$ cat src/rtl/system_bus_map.sv
// Address decoder and access sequencer between the CPU memory bus and a set of
// mapped regions, with per-region wait states, write protection and sticky error flags.
module system_bus_map #(
  parameter int unsigned        NREG       = 3,
  parameter logic [16*NREG-1:0] REG_START  = {16'hFF80, 16'h4400, 16'h1C00},
  parameter logic [16*NREG-1:0] REG_LEN    = {16'h0080, 16'hBB80, 16'h1000},
  parameter logic [4*NREG-1:0]  REG_WAIT   = {4'd0, 4'd1, 4'd0},
  parameter logic [NREG-1:0]    REG_WP     = 3'b100,
  parameter logic [15:0]        VACANT_VAL = 16'h3FFF
) (
  input  logic               MCLK,
  input  logic               rst,
  input  logic               REQ,
  input  logic [15:0]        MAB,
  input  logic [15:0]        MDBwrite,
  input  logic               MW,
  input  logic               BW,
  input  logic               CLR_FLAGS,
  input  logic [16*NREG-1:0] RD_BUS,
  output logic [NREG-1:0]    CS,
  output logic               WE,
  output logic [15:0]        ADDR_OUT,
  output logic [15:0]        WDATA,
  output logic [1:0]         BE,
  output logic [15:0]        MDBread,
  output logic               READY,
  output logic               VMAIFG,
  output logic               ACCVIFG
);

  typedef enum logic [1:0] {IDLE, ACCESS, WAIT, DONE} state_t;

  state_t            state_q, state_d;
  logic              final_cyc;
  logic [3:0]        cnt_q;
  logic [NREG-1:0]   sel_q;
  logic              mw_q, bw_q, a0_q;

  logic              dec_hit;
  logic [NREG-1:0]   dec_sel;
  logic [3:0]        dec_wait;
  logic [16:0]       lo, hi;

  logic [15:0]       rd_word, src, rd_fmt;
  logic              sel_wp, hit_q, active;

  // 17-bit bounds so a region ending at 16'hFFFF does not wrap to zero
  always_comb begin
    dec_hit  = 1'b0;
    dec_sel  = '0;
    dec_wait = '0;
    lo       = '0;
    hi       = '0;
    for (int unsigned r = 0; r < NREG; r++) begin
      lo = {1'b0, REG_START[16*r +: 16]};
      hi = lo + {1'b0, REG_LEN[16*r +: 16]} - 17'd1;
      if (!dec_hit && ({1'b0, MAB} >= lo) && ({1'b0, MAB} <= hi)) begin
        dec_hit    = 1'b1;
        dec_sel[r] = 1'b1;
        dec_wait   = REG_WAIT[4*r +: 4];
      end
    end
  end

  always_comb begin
    rd_word = '0;
    sel_wp  = 1'b0;
    for (int unsigned r = 0; r < NREG; r++) begin
      if (sel_q[r]) begin
        rd_word = RD_BUS[16*r +: 16];
        sel_wp  = REG_WP[r];
      end
    end
  end

  assign hit_q  = |sel_q;
  assign src    = hit_q ? rd_word : VACANT_VAL;
  assign rd_fmt = bw_q ? {8'h00, (a0_q ? src[15:8] : src[7:0])} : src;

  always_comb begin
    state_d   = state_q;
    final_cyc = 1'b0;
    case (state_q)
      IDLE:   if (REQ) state_d = ACCESS;
      ACCESS: begin
        if (cnt_q == 4'd0) begin
          state_d   = DONE;
          final_cyc = 1'b1;
        end else begin
          state_d = WAIT;
        end
      end
      WAIT: begin
        if (cnt_q == 4'd0) begin
          state_d   = DONE;
          final_cyc = 1'b1;
        end
      end
      DONE:    state_d = IDLE;
      default: state_d = IDLE;
    endcase
  end

  always_ff @(posedge MCLK) begin
    if (rst) begin
      state_q  <= IDLE;
      cnt_q    <= '0;
      sel_q    <= '0;
      mw_q     <= 1'b0;
      bw_q     <= 1'b0;
      a0_q     <= 1'b0;
      ADDR_OUT <= '0;
      WDATA    <= '0;
      BE       <= '0;
      MDBread  <= '0;
      VMAIFG   <= 1'b0;
      ACCVIFG  <= 1'b0;
    end else begin
      state_q <= state_d;
      if (state_q == IDLE && REQ) begin
        sel_q    <= dec_sel;
        mw_q     <= MW;
        bw_q     <= BW;
        a0_q     <= MAB[0];
        cnt_q    <= dec_hit ? dec_wait : 4'd0;
        ADDR_OUT <= {MAB[15:1], 1'b0};
        BE       <= BW ? (MAB[0] ? 2'b10 : 2'b01) : 2'b11;
        WDATA    <= BW ? {2{MDBwrite[7:0]}} : MDBwrite;
      end
      // counter is pre-decremented on leaving ACCESS so WAIT ends on zero
      if ((state_q == ACCESS || state_q == WAIT) && cnt_q != 4'd0)
        cnt_q <= cnt_q - 4'd1;
      if (final_cyc)
        MDBread <= rd_fmt;
      VMAIFG  <= (final_cyc && !hit_q) || (VMAIFG && !CLR_FLAGS);
      ACCVIFG <= (final_cyc && hit_q && mw_q && sel_wp) || (ACCVIFG && !CLR_FLAGS);
    end
  end

  assign active = (state_q == ACCESS) || (state_q == WAIT);
  assign CS     = active ? sel_q : '0;
  assign WE     = active && mw_q && hit_q && !sel_wp;
  assign READY  = (state_q == DONE);

endmodule

$ cat config.mk
export PLATFORM = asap7
export DESIGN_NAME = system_bus_map
export DESIGN_NICKNAME = d
export VERILOG_FILES = /design/src/rtl/system_bus_map.sv
export SDC_FILE = /design/constraint.sdc
export NUM_CORES = 1
export LEC_CHECK = 0
export ABC_AREA = 1
export BUFFER_PORTS_ARGS = -buffer_cell BUFx4_ASAP7_75t_R
export CAP_MARGIN = 0
export CORE_MARGIN = 1
export CORE_UTILIZATION = 45
export CORNER = BC
export CTS_BUF_LIST = BUFx8_ASAP7_75t_R
export DETAILED_ROUTE_END_ITERATION = 8
export GPL_ROUTABILITY_DRIVEN = 0
export PLACE_DENSITY = 0.71
export RECOVER_POWER = 50
export SYNTH_ARGS = -nofsm -noshare
export SYNTH_HDL_FRONTEND = slang
export SYNTH_SLANG_ARGS = --single-unit
$ cat constraint.sdc
# times in ps, capacitances in fF
create_clock -name MCLK -period 470 [get_ports MCLK]
set_clock_uncertainty 20 [all_clocks]
set_input_delay 23.5 -clock MCLK [delete_from_list [all_inputs] [get_ports MCLK]]
set_output_delay 23.5 -clock MCLK [all_outputs]
set_load 3 [all_outputs]
$ cat asap7_excerpts/config.mk
# Some lines of asap7/config.mk
# A value set with ?= is a default, which the design's own settings replace.
export DONT_USE_CELLS          = *x1p*_ASAP7* *xp*_ASAP7*
export DONT_USE_CELLS          += SDF* ICG*
export PLACE_DENSITY ?= 0.60
export MIN_ROUTING_LAYER       ?= M2
export MIN_CLK_ROUTING_LAYER   ?= M4
export MAX_ROUTING_LAYER       ?= M7
$ cat asap7_excerpts/tech.lef
# Some lines of asap7/lef/asap7_tech_1x_201209.lef
LAYER M2
  TYPE ROUTING ;
  DIRECTION HORIZONTAL ;
  WIDTH 0.018 ;
  PITCH 0.045 0.036 ;
END M2
LAYER M3
  TYPE ROUTING ;
  DIRECTION VERTICAL ;
  PITCH 0.036 ;
  WIDTH 0.018 ;
END M3
LAYER M4
  TYPE ROUTING ;
  DIRECTION HORIZONTAL ;
  PITCH 0.048 ;
  WIDTH 0.024 ;
END M4
LAYER M5
  TYPE ROUTING ;
  DIRECTION VERTICAL ;
  PITCH 0.048 ;
  WIDTH 0.024 ;
END M5
LAYER M6
  TYPE ROUTING ;
  DIRECTION HORIZONTAL ;
  PITCH 0.064 ;
  WIDTH 0.032 ;
END M6
LAYER M7
  TYPE ROUTING ;
  DIRECTION VERTICAL ;
  PITCH 0.064 ;
  WIDTH 0.032 ;
  TYPE ROUTING ;
  DIRECTION VERTICAL ;
END M7
# Some lines of asap7/lef/asap7sc7p5t_28_R_1x_220121a.lef
SITE asap7sc7p5t
  CLASS CORE ;
  SIZE 0.054 BY 0.270 ;
END asap7sc7p5t
$ cat asap7_excerpts/setRC.tcl
# Some lines of asap7/setRC.tcl
# kohm/um and fF/um, for estimates until the routed wires are extracted.
set_layer_rc -layer M2 -resistance 4.62311E-02 -capacitance 1.84542E-01
set_layer_rc -layer M3 -resistance 3.63251E-02 -capacitance 1.53955E-01
set_layer_rc -layer M4 -resistance 2.03083E-02 -capacitance 1.89434E-01
set_layer_rc -layer M5 -resistance 1.93005E-02 -capacitance 1.71593E-01
set_layer_rc -layer M6 -resistance 1.18619E-02 -capacitance 1.76146E-01
set_layer_rc -layer M7 -resistance 1.25311E-02 -capacitance 1.47030E-01
set_wire_rc -signal -resistance 3.23151E-02 -capacitance 1.73323E-01
set_wire_rc -clock -resistance 5.13971E-02 -capacitance 1.44549E-01
$ cat asap7_excerpts/cells.lib
/* An excerpt, not the whole library; the values are those that the flow read. Cells: for some kinds
   of gate, the type with the most instances after synthesis of the first run. Some cells of the
   worst setup path after synthesis of the first run are included. Some of that path's arcs have
   their delay table, with only the index points near the path's slews and loads. All files have the
   units and conditions of the first. Everything else is left out. */
/* asap7/lib/NLDM/asap7sc7p5t_AO_RVT_FF_nldm_211120.lib.gz */
library (asap7sc7p5t_AO_RVT_FF_nldm_211120) {
  delay_model : table_lookup;
  capacitive_load_unit (1,ff);
  leakage_power_unit : "1pW";
  time_unit : "1ps";
  voltage_unit : "1V";
  nom_temperature : 0;
  nom_voltage : 0.77;
  operating_conditions (PVT_0P77V_0C) {
    process : 1;
    temperature : 0;
    voltage : 0.77;
  }
  lu_table_template (delay_template_7x7_x1) {
    variable_1 : input_net_transition;
    variable_2 : total_output_net_capacitance;
  }
  cell (AO21x1_ASAP7_75t_R) {
    area : 0.08748;
    pin (Y) {
      direction : output;
      function : "(A1 * A2) + (B)";
      timing () {
        related_pin : "A1";
        timing_sense : positive_unate;
        timing_type : combinational;
        cell_fall (delay_template_7x7_x1) {
          index_1 ("10, 20");
          index_2 ("0.72, 1.44");
          values ( \
            "15.7496, 17.9323", \
            "18.6259, 20.8265" \
          );
        }
      }
    }
    pin (A1) {
      direction : input;
      capacitance : 0.620008;
    }
    pin (A2) {
      direction : input;
      capacitance : 0.634173;
    }
    pin (B) {
      direction : input;
      capacitance : 0.634463;
    }
  }
  cell (AOI21x1_ASAP7_75t_R) {
    area : 0.11664;
    leakage_power () {
      value : 80.7926;
    }
    pin (Y) {
      direction : output;
      function : "(!A1 * !B) + (!A2 * !B)";
    }
    pin (A1) {
      direction : input;
      capacitance : 1.23979;
    }
    pin (A2) {
      direction : input;
      capacitance : 1.08977;
    }
    pin (B) {
      direction : input;
      capacitance : 1.24162;
    }
  }
}
/* asap7/lib/NLDM/asap7sc7p5t_INVBUF_RVT_FF_nldm_220122.lib.gz */
library (asap7sc7p5t_INVBUF_RVT_FF_nldm_211120) {
  lu_table_template (delay_template_7x7_x1) {
    variable_1 : input_net_transition;
    variable_2 : total_output_net_capacitance;
  }
  cell (BUFx4f_ASAP7_75t_R) {
    area : 0.11664;
    pin (Y) {
      direction : output;
      function : "A";
      timing () {
        related_pin : "A";
        timing_sense : positive_unate;
        timing_type : combinational;
        cell_fall (delay_template_7x7_x1) {
          index_1 ("20, 40");
          index_2 ("5.76, 11.52");
          values ( \
            "19.7144, 23.497", \
            "24.4244, 28.3201" \
          );
        }
      }
    }
    pin (A) {
      direction : input;
      capacitance : 1.08995;
    }
  }
  cell (INVx1_ASAP7_75t_R) {
    area : 0.04374;
    leakage_power () {
      value : 32.6162;
    }
    pin (Y) {
      direction : output;
      function : "!A";
    }
    pin (A) {
      direction : input;
      capacitance : 0.683716;
    }
  }
}
/* asap7/lib/NLDM/asap7sc7p5t_OA_RVT_FF_nldm_211120.lib.gz */
library (asap7sc7p5t_OA_RVT_FF_nldm_211120) {
  cell (OA21x2_ASAP7_75t_R) {
    area : 0.10206;
    leakage_power () {
      value : 118.393;
    }
    pin (Y) {
      direction : output;
      function : "(A1 * B) + (A2 * B)";
    }
    pin (A1) {
      direction : input;
      capacitance : 0.618357;
    }
    pin (A2) {
      direction : input;
      capacitance : 0.64849;
    }
    pin (B) {
      direction : input;
      capacitance : 0.636321;
    }
  }
}
/* asap7/lib/NLDM/asap7sc7p5t_SIMPLE_RVT_FF_nldm_211120.lib.gz */
library (asap7sc7p5t_SIMPLE_RVT_FF_nldm_250407) {
  lu_table_template (delay_template_7x7) {
    variable_1 : input_net_transition;
    variable_2 : total_output_net_capacitance;
  }
  cell (NAND2x1_ASAP7_75t_R) {
    area : 0.08748;
    cell_leakage_power : 73.0228;
    leakage_power () {
      value : 73.0228;
    }
    pin (Y) {
      direction : output;
      function : "(!A) + (!B)";
    }
    pin (A) {
      direction : input;
      capacitance : 1.07898;
    }
    pin (B) {
      direction : input;
      capacitance : 1.08055;
    }
  }
  cell (NAND2x2_ASAP7_75t_R) {
    area : 0.1458;
    pin (Y) {
      direction : output;
      function : "(!A) + (!B)";
      timing () {
        related_pin : "A";
        timing_sense : negative_unate;
        timing_type : combinational;
        cell_fall (delay_template_7x7) {
          index_1 ("20, 40");
          index_2 ("2.88, 5.76, 11.52");
          values ( \
            "9.50071, 12.9205, 19.0294", \
            "11.3247, 15.4334, 22.4071" \
          );
        }
      }
    }
    pin (A) {
      direction : input;
      capacitance : 2.09909;
    }
    pin (B) {
      direction : input;
      capacitance : 2.22176;
    }
  }
  cell (NOR2x2_ASAP7_75t_R) {
    area : 0.1458;
    pin (Y) {
      direction : output;
      function : "(!A * !B)";
      timing () {
        related_pin : "A";
        timing_sense : negative_unate;
        timing_type : combinational;
        cell_rise (delay_template_7x7) {
          index_1 ("10, 20, 40");
          index_2 ("5.76, 11.52");
          values ( \
            "13.8147, 21.2859", \
            "16.1739, 23.7155", \
            "19.6314, 28.2149" \
          );
        }
        cell_fall (delay_template_7x7) {
          index_1 ("10, 20, 40");
          index_2 ("1.44, 2.88, 5.76, 11.52");
          values ( \
            "8.44666, 10.2645, 13.7471, 20.5541", \
            "10.7156, 13.02, 16.8879, 23.7455", \
            "13.7775, 16.8085, 21.8272, 29.9906" \
          );
        }
      }
    }
    pin (A) {
      direction : input;
      capacitance : 2.10831;
    }
    pin (B) {
      direction : input;
      capacitance : 2.22658;
    }
  }
}
/* asap7/lib/NLDM/asap7sc7p5t_SEQ_RVT_FF_nldm_220123.lib */
library (asap7sc7p5t_SEQ_RVT_FF_nldm_220123) {
  lu_table_template (delay_template_7x7) {
    variable_1 : input_net_transition;
    variable_2 : total_output_net_capacitance;
  }
  cell (DFFHQNx1_ASAP7_75t_R) {
    area : 0.2916;
    leakage_power () {
      value : 150.698;
    }
    pin (QN) {
      direction : output;
      function : "IQN";
      timing () {
        related_pin : "CLK";
        timing_sense : non_unate;
        timing_type : rising_edge;
        cell_rise (delay_template_7x7) {
          index_1 ("5, 10");
          index_2 ("2.88, 5.76, 11.52");
          values ( \
            "42.5329, 51.6495, 67.6078", \
            "44.0722, 53.2093, 69.1807" \
          );
        }
      }
    }
    pin (CLK) {
      direction : input;
      capacitance : 0.52201;
    }
    pin (D) {
      direction : input;
      capacitance : 0.62135;
    }
    ff (IQN,IQNN) {
      clocked_on : "CLK";
      next_state : "!D";
    }
  }
}
# The excerpt's cells in the synthesized netlist of the first run

Cells by type:

| cell                          | number | area (um^2) |
|---|---|---|
| INVx1                         | 94     | 4.112 |
| OA21x2                        | 68     | 6.940 |
| DFFHQNx1                      | 63     | 18.371 |
| AOI21x1                       | 47     | 5.482 |
| NAND2x1                       | 34     | 2.974 |
| AO21x1                        | 21     | 1.837 |
| NOR2x2                        | 4      | 0.583 |
| NAND2x2                       | 1      | 0.146 |
| BUFx4f                        | 1      | 0.117 |
| types not in the excerpt (18) | 126    | 12.028 |
| total                         | 459    | 52.590 |

# Slew, load and delay along the worst setup path after synthesis of the first run

No wires, ideal clock.

Path type: reg-to-reg
Launch clock arrival: 0.0 ps

Arc by arc:

| cell     | arc       | edges        | input slew (ps) | fanout | load capacitance (fF) | arc delay (ps) | output arrival (ps) |
|---|---|---|---|---|---|---|---|
| DFFHQNx1 | CLK to QN | rise to rise | 0.0             | 3      | 3.82                  | 44.0           | 44.0 |
| NOR2x2   | A to Y    | rise to fall | 31.1            | 3      | 5.72                  | 19.6           | 63.5 |
| NOR2x2   | A to Y    | fall to rise | 23.3            | 8      | 7.24                  | 18.7           | 82.3 |
| NAND2x2  | A to Y    | rise to fall | 26.3            | 9      | 8.94                  | 17.2           | 99.5 |
| BUFx4f   | A to Y    | fall to fall | 25.1            | 10     | 9.87                  | 23.6           | 123.1 |
| AO21x1   | A1 to Y   | fall to fall | 16.0            | 1      | 1.24                  | 19.0           | 142.2 |
| AOI21x1  | B to Y    | fall to rise | 10.0            | 1      | 0.62                  | 8.8            | 151.0 |

Arrival: 151.0 ps
Data required time: 435.0 ps
Path slack: 284.1 ps

==> key figures, run 1 <==
Layout
  – Core Util, Final: between 60 and 70%
  – Fraction of layout cells with a size suffix above 1: 48.56%
  – Number of antenna diodes: 0
  – Syn-to-layout area delta: 41.09%
  – Post-route cell area: 74.20 um2
  – Final Net Count: 740
  – Post-route insts no fill: 737

Placed design
  – HPWL after DPL: 977.1 um
  – Buffers on Ports: 141
  – Dpl ws: 201.5 ps
  – Dpl cell area: roughly 68 um2
  – Post-Place Cells: 656

GRT
  – M3 usage: 19.80%
  – M2 GRT Util: 20.46%
  – M4 GRT Util: 3.425%
  – First-pass GRT wire length: between 2 and 2.5 mm
  – Total grt overflow: 0
  – Overall Global Routing Usage: 9.892%
  – Vias in the first global route: between 4000 and 5000
  – Largest net degree at the start of global routing: 41
  – Busiest grt layer: M2

Power
  – Overall Power: around 1.1 mW
  – Worst vdd ir: 6503 uV
  – Pwr Density: roughly 15000 nW/um2
  – Static Leak: 45.55 nW

Worst hold path
  – Hold Path Depth: 5
  – Worst hold endpoint: MDBread[7]
  – Hold wc startpoint: RD_BUS[47]
  – Worst Hold Class: input port to register

Die
  – Die Footprint: roughly 160 um2
  – Core area: 113.2 um2
  – Top Ports: 143
  – Die W: between 10 and 15 um
  – Die Span Y: 12.81 um
  – Starting Density: 46.48%
  – Row count: 39

Synth
  – Mapped Cells: 459
  – Mapped cell area: 52.59 um2
  – Seq/Total Area, Yosys: 34.93%
  – Syn_nets: 545
  – Number of synthesized register bits: 63
  – Netlist cell types: 27
  – Syn avg cell area: 0.1146 um2
  – Syn. warnings: 1

Setup path
  – CP Max Fanout: 32
  – Critical Path Sink Type: output pin
  – Crit path arrival time: 240 ps
  – CP required: 427 ps
  – Worst r2r src: state_q[1]
  – Reg2reg end: VMAIFG
  – Crit Path Category: register to output pin
  – CP startpoint kind: register
  – Reg2reg path depth: 7
  – R2R Setup Slk: 189 ps

Clock network
  – Clk Latency, worst-skew pair: 40 ps
  – Clk sinks: between 60 and 70
  – H-Tree Depth: 3
  – Clock Pin Slew Worst Setup and Hold Paths: approximately 12 ps
  – CTS Buf Count: 9
  – CTS Root Cell: BUFx8
  – Post-CTS Setup Inserts: 0
  – TritonCTS clock tree: done
  – Post-CTS resize count: 0
  – CTS Buffer Depth: 2

Routing
  – Wire per inst: 1.769 um
  – Drt first-iter violations: 77
  – Vias: 4554
  – DRC Markers: 0
  – DR vias/cell: 6.179
  – Post-Route WL: 1.304 mm
  – Detail Route Antenna Nets: 0
  – Pre-antenna DRT Iters: 3

STA
  – Setup_tns: 0 ps
  – Worst hold margin: about 0.75 ps
  – Max Fclk: around 3500 MHz
  – Final Max Tran Viols: 0
  – Final worst-path cycle share: 60.24%
  – RSZ-0062 raised after global routing: no
  – Worst slew margin: 36.38%
  – Setup-failing EPs final: 0
  – Fin crit period: 283.1 ps
  – Slew of the pin with the lowest slew margin: 203.6 ps
  – Final WS setup: between 150 and 200 ps
  – Final hold vios: 0

Status
  – Run status: finished, final reports clean

Job
  – Max-cap viol count: 0
==> metal layers <==
metal  part of all wire [%]  routed length (um)  vias to the layer above
M3                       48                 627                      250
M2                       36                 474                     2338
M5                      7.9                 103                        4
M4                      7.5                  98                      120
M7                        0                   0                        -
M6                        0                   0                        0
M1                        -                   -                     1842
==> layout make-up <==
cell class,instances,area (um2)
repair buffers,208,19.27
tie cells,1,0.04374
flip-flops and latches,63,18.37
fillers,613,38.96
multi-input cells,274,27.88
clock inverters,7,0.4811
inverters,97,4.301
clock buffers,9,1.575
well taps,78,2.274
==> what timing repair did <==
item	4_1_cts	5_1_grt
hold endpoints to repair	52	1
setup endpoints to repair	0	0
hold buffers	64	1
==> synthesized netlist by cell type <==
cell type	number	area share (%)
INVx3	1	0.14
DFFHQNx1	63	35
AOI21x1	47	10
BUFx4f	1	0.22
AO21x1	21	3.5
INVx1	94	7.8
BUFx2	21	2.9
AOI22x1	1	0.28
OR4x1	1	0.19
NOR2x1	29	4.8
OR2x2	6	1.0
OAI22x1	2	0.55
NAND2x1	34	5.7
AND4x1	4	0.78
INVx2	2	0.22
OR3x1	2	0.33
OAI21x1	29	6.4
NOR2x2	4	1.1
OA21x2	68	13
OA211x2	2	0.44
AND2x2	14	2.3
NAND2x2	1	0.28
TIELOx1	1	0.083
AND3x1	5	0.83
BUFx3	2	0.33
NAND3x1	3	0.91
AND2x4	1	0.28
==> layout by cell type (no fill, tap or decap), drive strengths merged <==
cell | Yosys | layout
BUF | 24 | 217
INV | 97 | 104
OA21 | 68 | 68
DFFHQN | 63 | 63
AOI21 | 47 | 47
NAND2 | 35 | 35
NOR2 | 33 | 33
OAI21 | 29 | 29
AO21 | 21 | 21
AND2 | 15 | 15
OR2 | 6 | 6
AND3 | 5 | 5
AND4 | 4 | 4
NAND3 | 3 | 3
OR3 | 2 | 2
OAI22 | 2 | 2
OA211 | 2 | 2
AOI22 | 1 | 1
OR4 | 1 | 1
TIELO | 1 | 1
==> power by group <==
group / total, mW / switching, mW / leakage, nW / internal [mW]
registers: 0.342 / 0.0336 / 10.2 / 0.309
logic: 0.570 / 0.311 / 33.7 / 0.259
clock network: 0.176 / 0.0835 / 1.68 / 0.0928
total: 1.09 / 0.428 / 45.6 / 0.660
==> worst max path at each step <==
stage	start	endpoint
after floorplan	state_q[0]	MDBread[6]
after global placement	state_q[0]	cnt_q[1]
after detailed placement	state_q[0]	cnt_q[1]
after CTS	sel_q[2]	CS[2]
after global routing	sel_q[2]	CS[2]
final	sel_q[2]	CS[2]
==> cell families after synthesis <==
kind of cell / synth area share [%]
flops: 34.93
compound gates: 34.82
simple gates: 18.52
buf+inv: 11.64
other cells: 0.08317
==> registers in the layout (all words and copies together), names as in the netlist <==
| signal | cells |
|---|---|
| sel_q | 3 |
| WDATA | 16 |
| VMAIFG | 1 |
| a0_q | 1 |
| ADDR_OUT | 15 |
| MDBread | 16 |
| BE | 2 |
| ACCVIFG | 1 |
| bw_q | 1 |
| mw_q | 1 |
| cnt_q | 4 |
| state_q | 2 |
==> critical path, stage by stage, from the launching register on <==
cell and delay [ps]:
DFFHQNx1 36, BUFx3 36, INVx1 60, NAND2x1 30
INVx1 8, BUFx4 21
Note: power is estimated with default switching activity, not from simulation.
==> run 2: changes to the inputs <==
PLACE_DENSITY = 0.74   (was 0.71)
clock period = 250 ps   (was 470 ps; I/O delays follow)
==> run 2 against run 1 <==
Compared with the run above:
- via count grew 3.9%
- global-route usage grew 0.30 points
- total power grew 95%
- register-to-register slack lost 170 ps
- clock-buffer cell count grew 2
- critical path type is now register to register
- largest cell class unchanged
==> key figures, run 2 (synthesis results as in run 1) <==
Status
  – Run status: finished, final reports clean

Layout
  – Largest regs: MDBread x16, WDATA x16, ADDR_OUT x15
  – Number of antenna diodes: 0 (unchanged)
  – Syn-to-layout area delta: 49.43%
  – Fraction of layout cells with a size suffix above 1: 52.52% (+4.0 points)
  – Final Net Count: 797 (+7.7%)
  – Most common cell after layout, fill and taps aside: BUFx4
  – Post-route insts no fill: 792 (+7.5%)
  – Most frequent cells in the layout: 141 x BUFx4, 120 x BUFx2, 97 x INVx1
  – Fillcell total: 586 (-4.4%)
  – Core Util, Final: 69.45% (+3.9 points)

Setup path
  – CP startpoint kind: register
  – Slowest stage delay, CP: 55 ps (-5 ps)
  – Reg2reg end: WDATA[4]
  – Worst path depth: 5 (unchanged)
  – Crit path arrival time: 247 ps (+8 ps)
  – WP buf/inv: 3 (-1)
  – CP Max Fanout: 25 (-22%)
  – Top delay family on crit path: buffers and inverters
  – CP Launch Point: state_q[1]
  – Reg2reg path depth: 5 (-2)
  – Slowest cell on the critical path: INVx1
  – Crit Path Category: register to register
  – R2R Setup Slk: 16 ps (-173 ps)
  – CP required: 264 ps (-163 ps)
  – Cell breakdown of the critical path: AND3x1 > INVx1 > BUFx3 > OA21x2 > BUFx2
  – Critical Path Sink Type: register
  – Crit path to: WDATA[4]
  – Worst r2r src: state_q[1]

Routing
  – Wire per inst: 1.713 um (-3.2%)
  – DR WL M4: 109 um (+11%)
  – M3 wire length: 670 um (+6.9%)
  – DRC Markers: 0 (unchanged)
  – M2 wire length: 471 um (-0.63%)
  – Detail Route Antenna Nets: 0 (unchanged)
  – Post-Route WL: 1.357 mm (+4.1%)
  – Drt first-iter violations: 104 (+35%)
  – DR vias/cell: 5.975 (-3.3%)
  – Vias: 4732 (+3.9%)
  – Pre-antenna DRT Iters: 2 (-1)

Clock network
  – Clk sinks: 63 (unchanged)
  – Clk Latency, worst-skew pair: 39 ps (about the same)
  – CTS Buf Count: 9 (unchanged)
  – CTS Buffer Depth: 2 (unchanged)
  – Post-CTS resize count: 0 (unchanged)
  – Clock Pin Slew Worst Setup and Hold Paths: 11 ps (about the same)
  – H-Tree Depth: 3 (unchanged)
  – CTS Root Cell: BUFx8
  – TritonCTS clock tree: done

GRT
  – Largest net degree at the start of global routing: 44 (+7.3%)
  – Total grt overflow: 0 (unchanged)
  – First-pass GRT wire length: 2.209 mm (+4.5%)
  – Vias in the first global route: 4952 (+8.2%)
  – Overall Global Routing Usage: 10.19% (+0.30 points)

Die
  – Top Ports: 143 (unchanged)
  – Starting Density: 46.48% (unchanged)
  – Die W: 12.81 um (unchanged)
  – Die Footprint: 164.1 um2 (unchanged)
  – Core area: 113.2 um2 (unchanged)
  – Row count: 39 (unchanged)
  – Die Span Y: 12.81 um (unchanged)

STA
  – Max Fclk: 4283 MHz
  – Setup_tns: 0 ps (unchanged)
  – Final worst-path cycle share: 93.40%
  – Worst hold margin: 0.2308 ps (-0.5142 ps)
  – RSZ-0062 raised after global routing: no
  – Fin crit period: 233.5 ps
  – Slew of the pin with the lowest slew margin: 144.3 ps (-59.29 ps)
  – Worst slew margin: 54.91% (+19 points)
  – Setup-failing EPs final: 0 (unchanged)
  – Final Max Tran Viols: 0 (unchanged)
  – Final hold vios: 0 (unchanged)

Power
  – Switch Pwr: 0.8059 mW (+88%)
  – Worst vdd ir: 10510 uV (+62%)
  – Pwr Density: 26960 nW/um2 (+84%)
  – Switching Share: 38.04% (-1.3 points)
  – Clock power share: 15.9% (-0.3 points)
  – Logic pwr share: 53.9% (+1.5 points)
  – Static Leak: 48.73 nW (+7.0%)
  – Overall Power: 2.118 mW (+95%)
  – Share of power burned in registers: 30.2% (-1.2 points)
  – Internal power: 1.312 mW (+99%)

Job
  – Max-cap viol count: 0 (unchanged)

Placed design
  – HPWL after DPL: 978.7 um (+0.16%)
  – Post-Place Cells: 659 (+0.46%)
  – Buffers on Ports: 141 (unchanged)

Worst hold path
  – Worst Hold Class: input port to register
## run 2: layer usage
metal	vias to the layer above	track usage [%]	share of wire [%]
M1	1954	-	-
M2	2416	20.46	35
M3	251	20.89	49
M4	111	3.643	8.0
M5	0	4.791	7.9
M6	0	0	0
M7	-	0	0
## run 2: metrics by stage
stage / area, um2 / worst slack (ps)
floorplan: 52.59 / 64.07
global placement: 67.87 / 42.03
detailed placement: 67.87 / 37.27
CTS: 78.62 / 27.45
global route: 78.59 / 10.61
finish: 78.59 / 16.49
## run 2: worst register-to-register path: stages, from the launching register on
cell and delay, ps:
DFFHQNx1 48, AND3x1 24, INVx1 55, BUFx3 45, OA21x2 23, BUFx2 14
## run 2: what timing repair did
action | 4_1_cts | 5_1_grt
hold buffers | 119 | 0
setup buffers | 0 | 0
hold endpoints to repair | 61 | 0
## run 2: how the worst min path moves through the flow
stage               slack [ps]    startpoint  cells past startpoint           end
global placement            15        MAB[5]                      2   ADDR_OUT[5]
detailed placement          15        MAB[3]                      2   ADDR_OUT[3]
finish                     0.2    RD_BUS[16]                      7    MDBread[0]
CTS                        0.6    RD_BUS[16]                      7    MDBread[0]
global route               0.5  MDBwrite[10]                      4     WDATA[10]
floorplan                   -2       MAB[15]                      1  ADDR_OUT[15]
## run 2: final cells by class
cell class                      instances  area [um2]  share of cell area, %
Clock inverter                          3      0.1458                 0.1855
Timing Repair Buffer                  265       23.49                  29.89
Clock buffer                           11       1.925                  2.449
Inverter                               97       4.287                  5.455
Tie cell                                1     0.04374                0.05566
Tap cell                               78       2.274                  2.894
Multi-Input combinational cell        274       28.05                  35.70
Sequential cell                        63       18.37                  23.38
## run 2: power groups by stage
stage / Sequential [mW] / Combinational, mW / Clock [mW]
after CTS: 0.640 / 1.14 / 0.336
final: 0.639 / 1.14 / 0.336
after global routing: 0.645 / 1.19 / 0.348
after global placement: 0.650 / 1.05 / 0
after floorplan: 0.641 / 0.795 / 0
after detailed placement: 0.652 / 1.06 / 0
==> run 3: changes to the inputs <==
RECOVER_POWER = 25   (was 50)
==> run 3 against run 2 <==
Compared with the run above:
- core utilization about the same
- non-clock buffer count stayed put
- wire length rose by 0.22%
- critical path depth increased by 2
- cell count stayed put
- hold slack hardly changed
- register-to-register slack gained 9 ps
- clock power hardly changed
- sequential share of layout area about the same
- critical path type unchanged
- largest power group unchanged
==> key figures, run 3 (synthesis results as in run 1) <==
Status
  – Run status: finished, final reports clean

Routing
  – DRC Markers: 0 (unchanged)
  – DR WL M4: 109 um (unchanged)
  – DR vias/cell: 5.975 (unchanged)
  – Drt first-iter violations: 82 (-21%)
  – M2 wire length: 471 um (unchanged)
  – Post-Route WL: 1.360 mm (+0.22%)
  – Detail Route Antenna Nets: 0 (unchanged)
  – Vias: 4732 (unchanged)
  – M3 wire length: 672 um (+0.30%)
  – Pre-antenna DRT Iters: 3 (+1)
  – Wire per inst: 1.717 um (+0.22%)

Clock network
  – CTS Root Cell: BUFx8
  – Clock Pin Slew Worst Setup and Hold Paths: 10 ps (about the same)
  – TritonCTS clock tree: done
  – Post-CTS Setup Inserts: 0 (unchanged)
  – Post-CTS resize count: 0 (unchanged)
  – Clk sinks: 63 (unchanged)
  – Clk Latency, worst-skew pair: 39 ps (about the same)
  – # hold bufs at CTS: 119 (unchanged)
  – H-Tree Depth: 3 (unchanged)
  – CTS Buffer Depth: 2 (unchanged)
  – CTS Buf Count: 9 (unchanged)

Worst hold path
  – Hold Path Depth: 7 (unchanged)
  – Worst hold endpoint: MDBread[0]
  – Hold wc startpoint: RD_BUS[16]
  – Worst Hold Class: input port to register

Setup path
  – Worst r2r src: state_q[1]
  – Critical Path Sink Type: register
  – CP Max Fanout: 18 (-28%)
  – CP startpoint kind: register
  – Reg2reg end: VMAIFG
  – CP required: 264 ps (about the same)
  – Crit path arrival time: 239 ps (-8 ps)
  – Crit Path Category: register to register
  – Reg2reg path depth: 7 (+2)
  – R2R Setup Slk: 25 ps (+9 ps)

STA
  – Final worst-path cycle share: 89.91% (-3.5 points)
  – Worst hold margin: 0.2565 ps (+0.02569 ps)
  – Worst slew margin: 69.18% (+14 points)
  – Max Fclk: 4449 MHz (+3.9%)
  – Setup-failing EPs final: 0 (unchanged)
  – Final WS setup: 25.22 ps (+8.723 ps)
  – Setup_tns: 0 ps (unchanged)
  – Final Max Tran Viols: 0 (unchanged)
  – RSZ-0062 raised after global routing: no
  – Fin crit period: 224.8 ps (-8.723 ps)
  – Slew of the pin with the lowest slew margin: 98.64 ps (-45.67 ps)
  – Final hold vios: 0 (unchanged)

Layout
  – Most frequent cells in the layout: 141 x BUFx4, 119 x BUFx2, 96 x INVx1
  – Fraction of layout cells with a size suffix above 1: 52.66% (+0.14 points)
  – Most common cell after layout, fill and taps aside: BUFx4
  – Number of antenna diodes: 0 (unchanged)
  – Post-route insts no fill: 792 (unchanged)
  – Final Net Count: 797 (unchanged)
  – Syn-to-layout area delta: 49.49% (about the same)
  – Largest regs: MDBread x16, WDATA x16, ADDR_OUT x15

GRT
  – First-pass GRT wire length: 2.209 mm (unchanged)
  – Largest net degree at the start of global routing: 44 (unchanged)
  – M2 GRT Util: 20.46% (unchanged)
  – Busiest grt layer: M3
  – Total grt overflow: 0 (unchanged)
  – Vias in the first global route: 4952 (unchanged)
  – Overall Global Routing Usage: 10.19% (unchanged)
  – M4 GRT Util: 3.643% (unchanged)
  – M3 usage: 20.89% (unchanged)

Placed design
  – Dpl ws: 37.27 ps (unchanged)
  – Post-Place Cells: 659 (unchanged)
  – Buffers on Ports: 141 (unchanged)
  – HPWL after DPL: 978.7 um (unchanged)

Power
  – Overall Power: 2.117 mW (about the same)
  – Worst vdd ir: 10500 uV (about the same)
  – Static Leak: 48.78 nW (about the same)
  – Pwr Density: 26930 nW/um2 (about the same)

Die
  – Top Ports: 143 (unchanged)
  – Core area: 113.2 um2 (unchanged)
  – Starting Density: 46.48% (unchanged)
  – Die Footprint: 164.1 um2 (unchanged)
  – Die W: 12.81 um (unchanged)
  – Die Span Y: 12.81 um (unchanged)
  – Row count: 39 (unchanged)

Job
  – Max-cap viol count: 0 (unchanged)
-- run 3: changes by cell type in the layout (fill, tap and decap cells not counted) --
cell,before,now
BUFx3,4,5
INVx1,97,96
INVx2,2,3
BUFx2,120,119
-- run 3: routing by layer --
metal | vias up | share of wire [%]
M1 | 1954 | -
M2 | 2428 | 35
M3 | 241 | 49
M4 | 109 | 8.0
M5 | 0 | 7.8
M6 | 0 | 0
M7 | - | 0
-- run 3: per-stage QoR --
stage               instance area (um2)  utilization [%]
finish                            78.62            69.48
detailed placement                67.87            59.98
global placement                  67.87            59.98
CTS                               78.62            69.48
floorplan                         52.59                -
global route                      78.62            69.48
-- run 3: cell type report --
type	instances	area, um2
multi-input cells	274	28.05
flip-flops and latches	63	18.37
repair buffers	265	23.50
inverters	97	4.301
tie cells	1	0.04374
fillers	584	34.54
clock buffers	11	1.925
clock inverters	3	0.1458
well taps	78	2.274
-- run 3: power breakdown --
part / internal [mW] / switching [mW]
clock network: 0.201 / 0.135
logic: 0.530 / 0.612
registers: 0.581 / 0.0587
total: 1.31 / 0.806
-- run 3: critical path: stages, from the launching register on --
cell      delay (ps)
DFFHQNx1          48
AND2x4            22
NOR2x2            16
NAND2x2           39
INVx3             28
AOI22x1           19
NOR2x1             9
BUFx2             15
-- run 3: worst max path at each step --
stage                     from          end  slack [ps]  cells after the start
floorplan           state_q[0]   MDBread[6]          64                      6
global placement    state_q[1]  MDBread[15]          42                      6
detailed placement  state_q[1]  MDBread[14]          37                      6
CTS                 state_q[1]       VMAIFG          27                      7
global route        state_q[1]       VMAIFG          20                      7
finish              state_q[1]       VMAIFG          25                      7
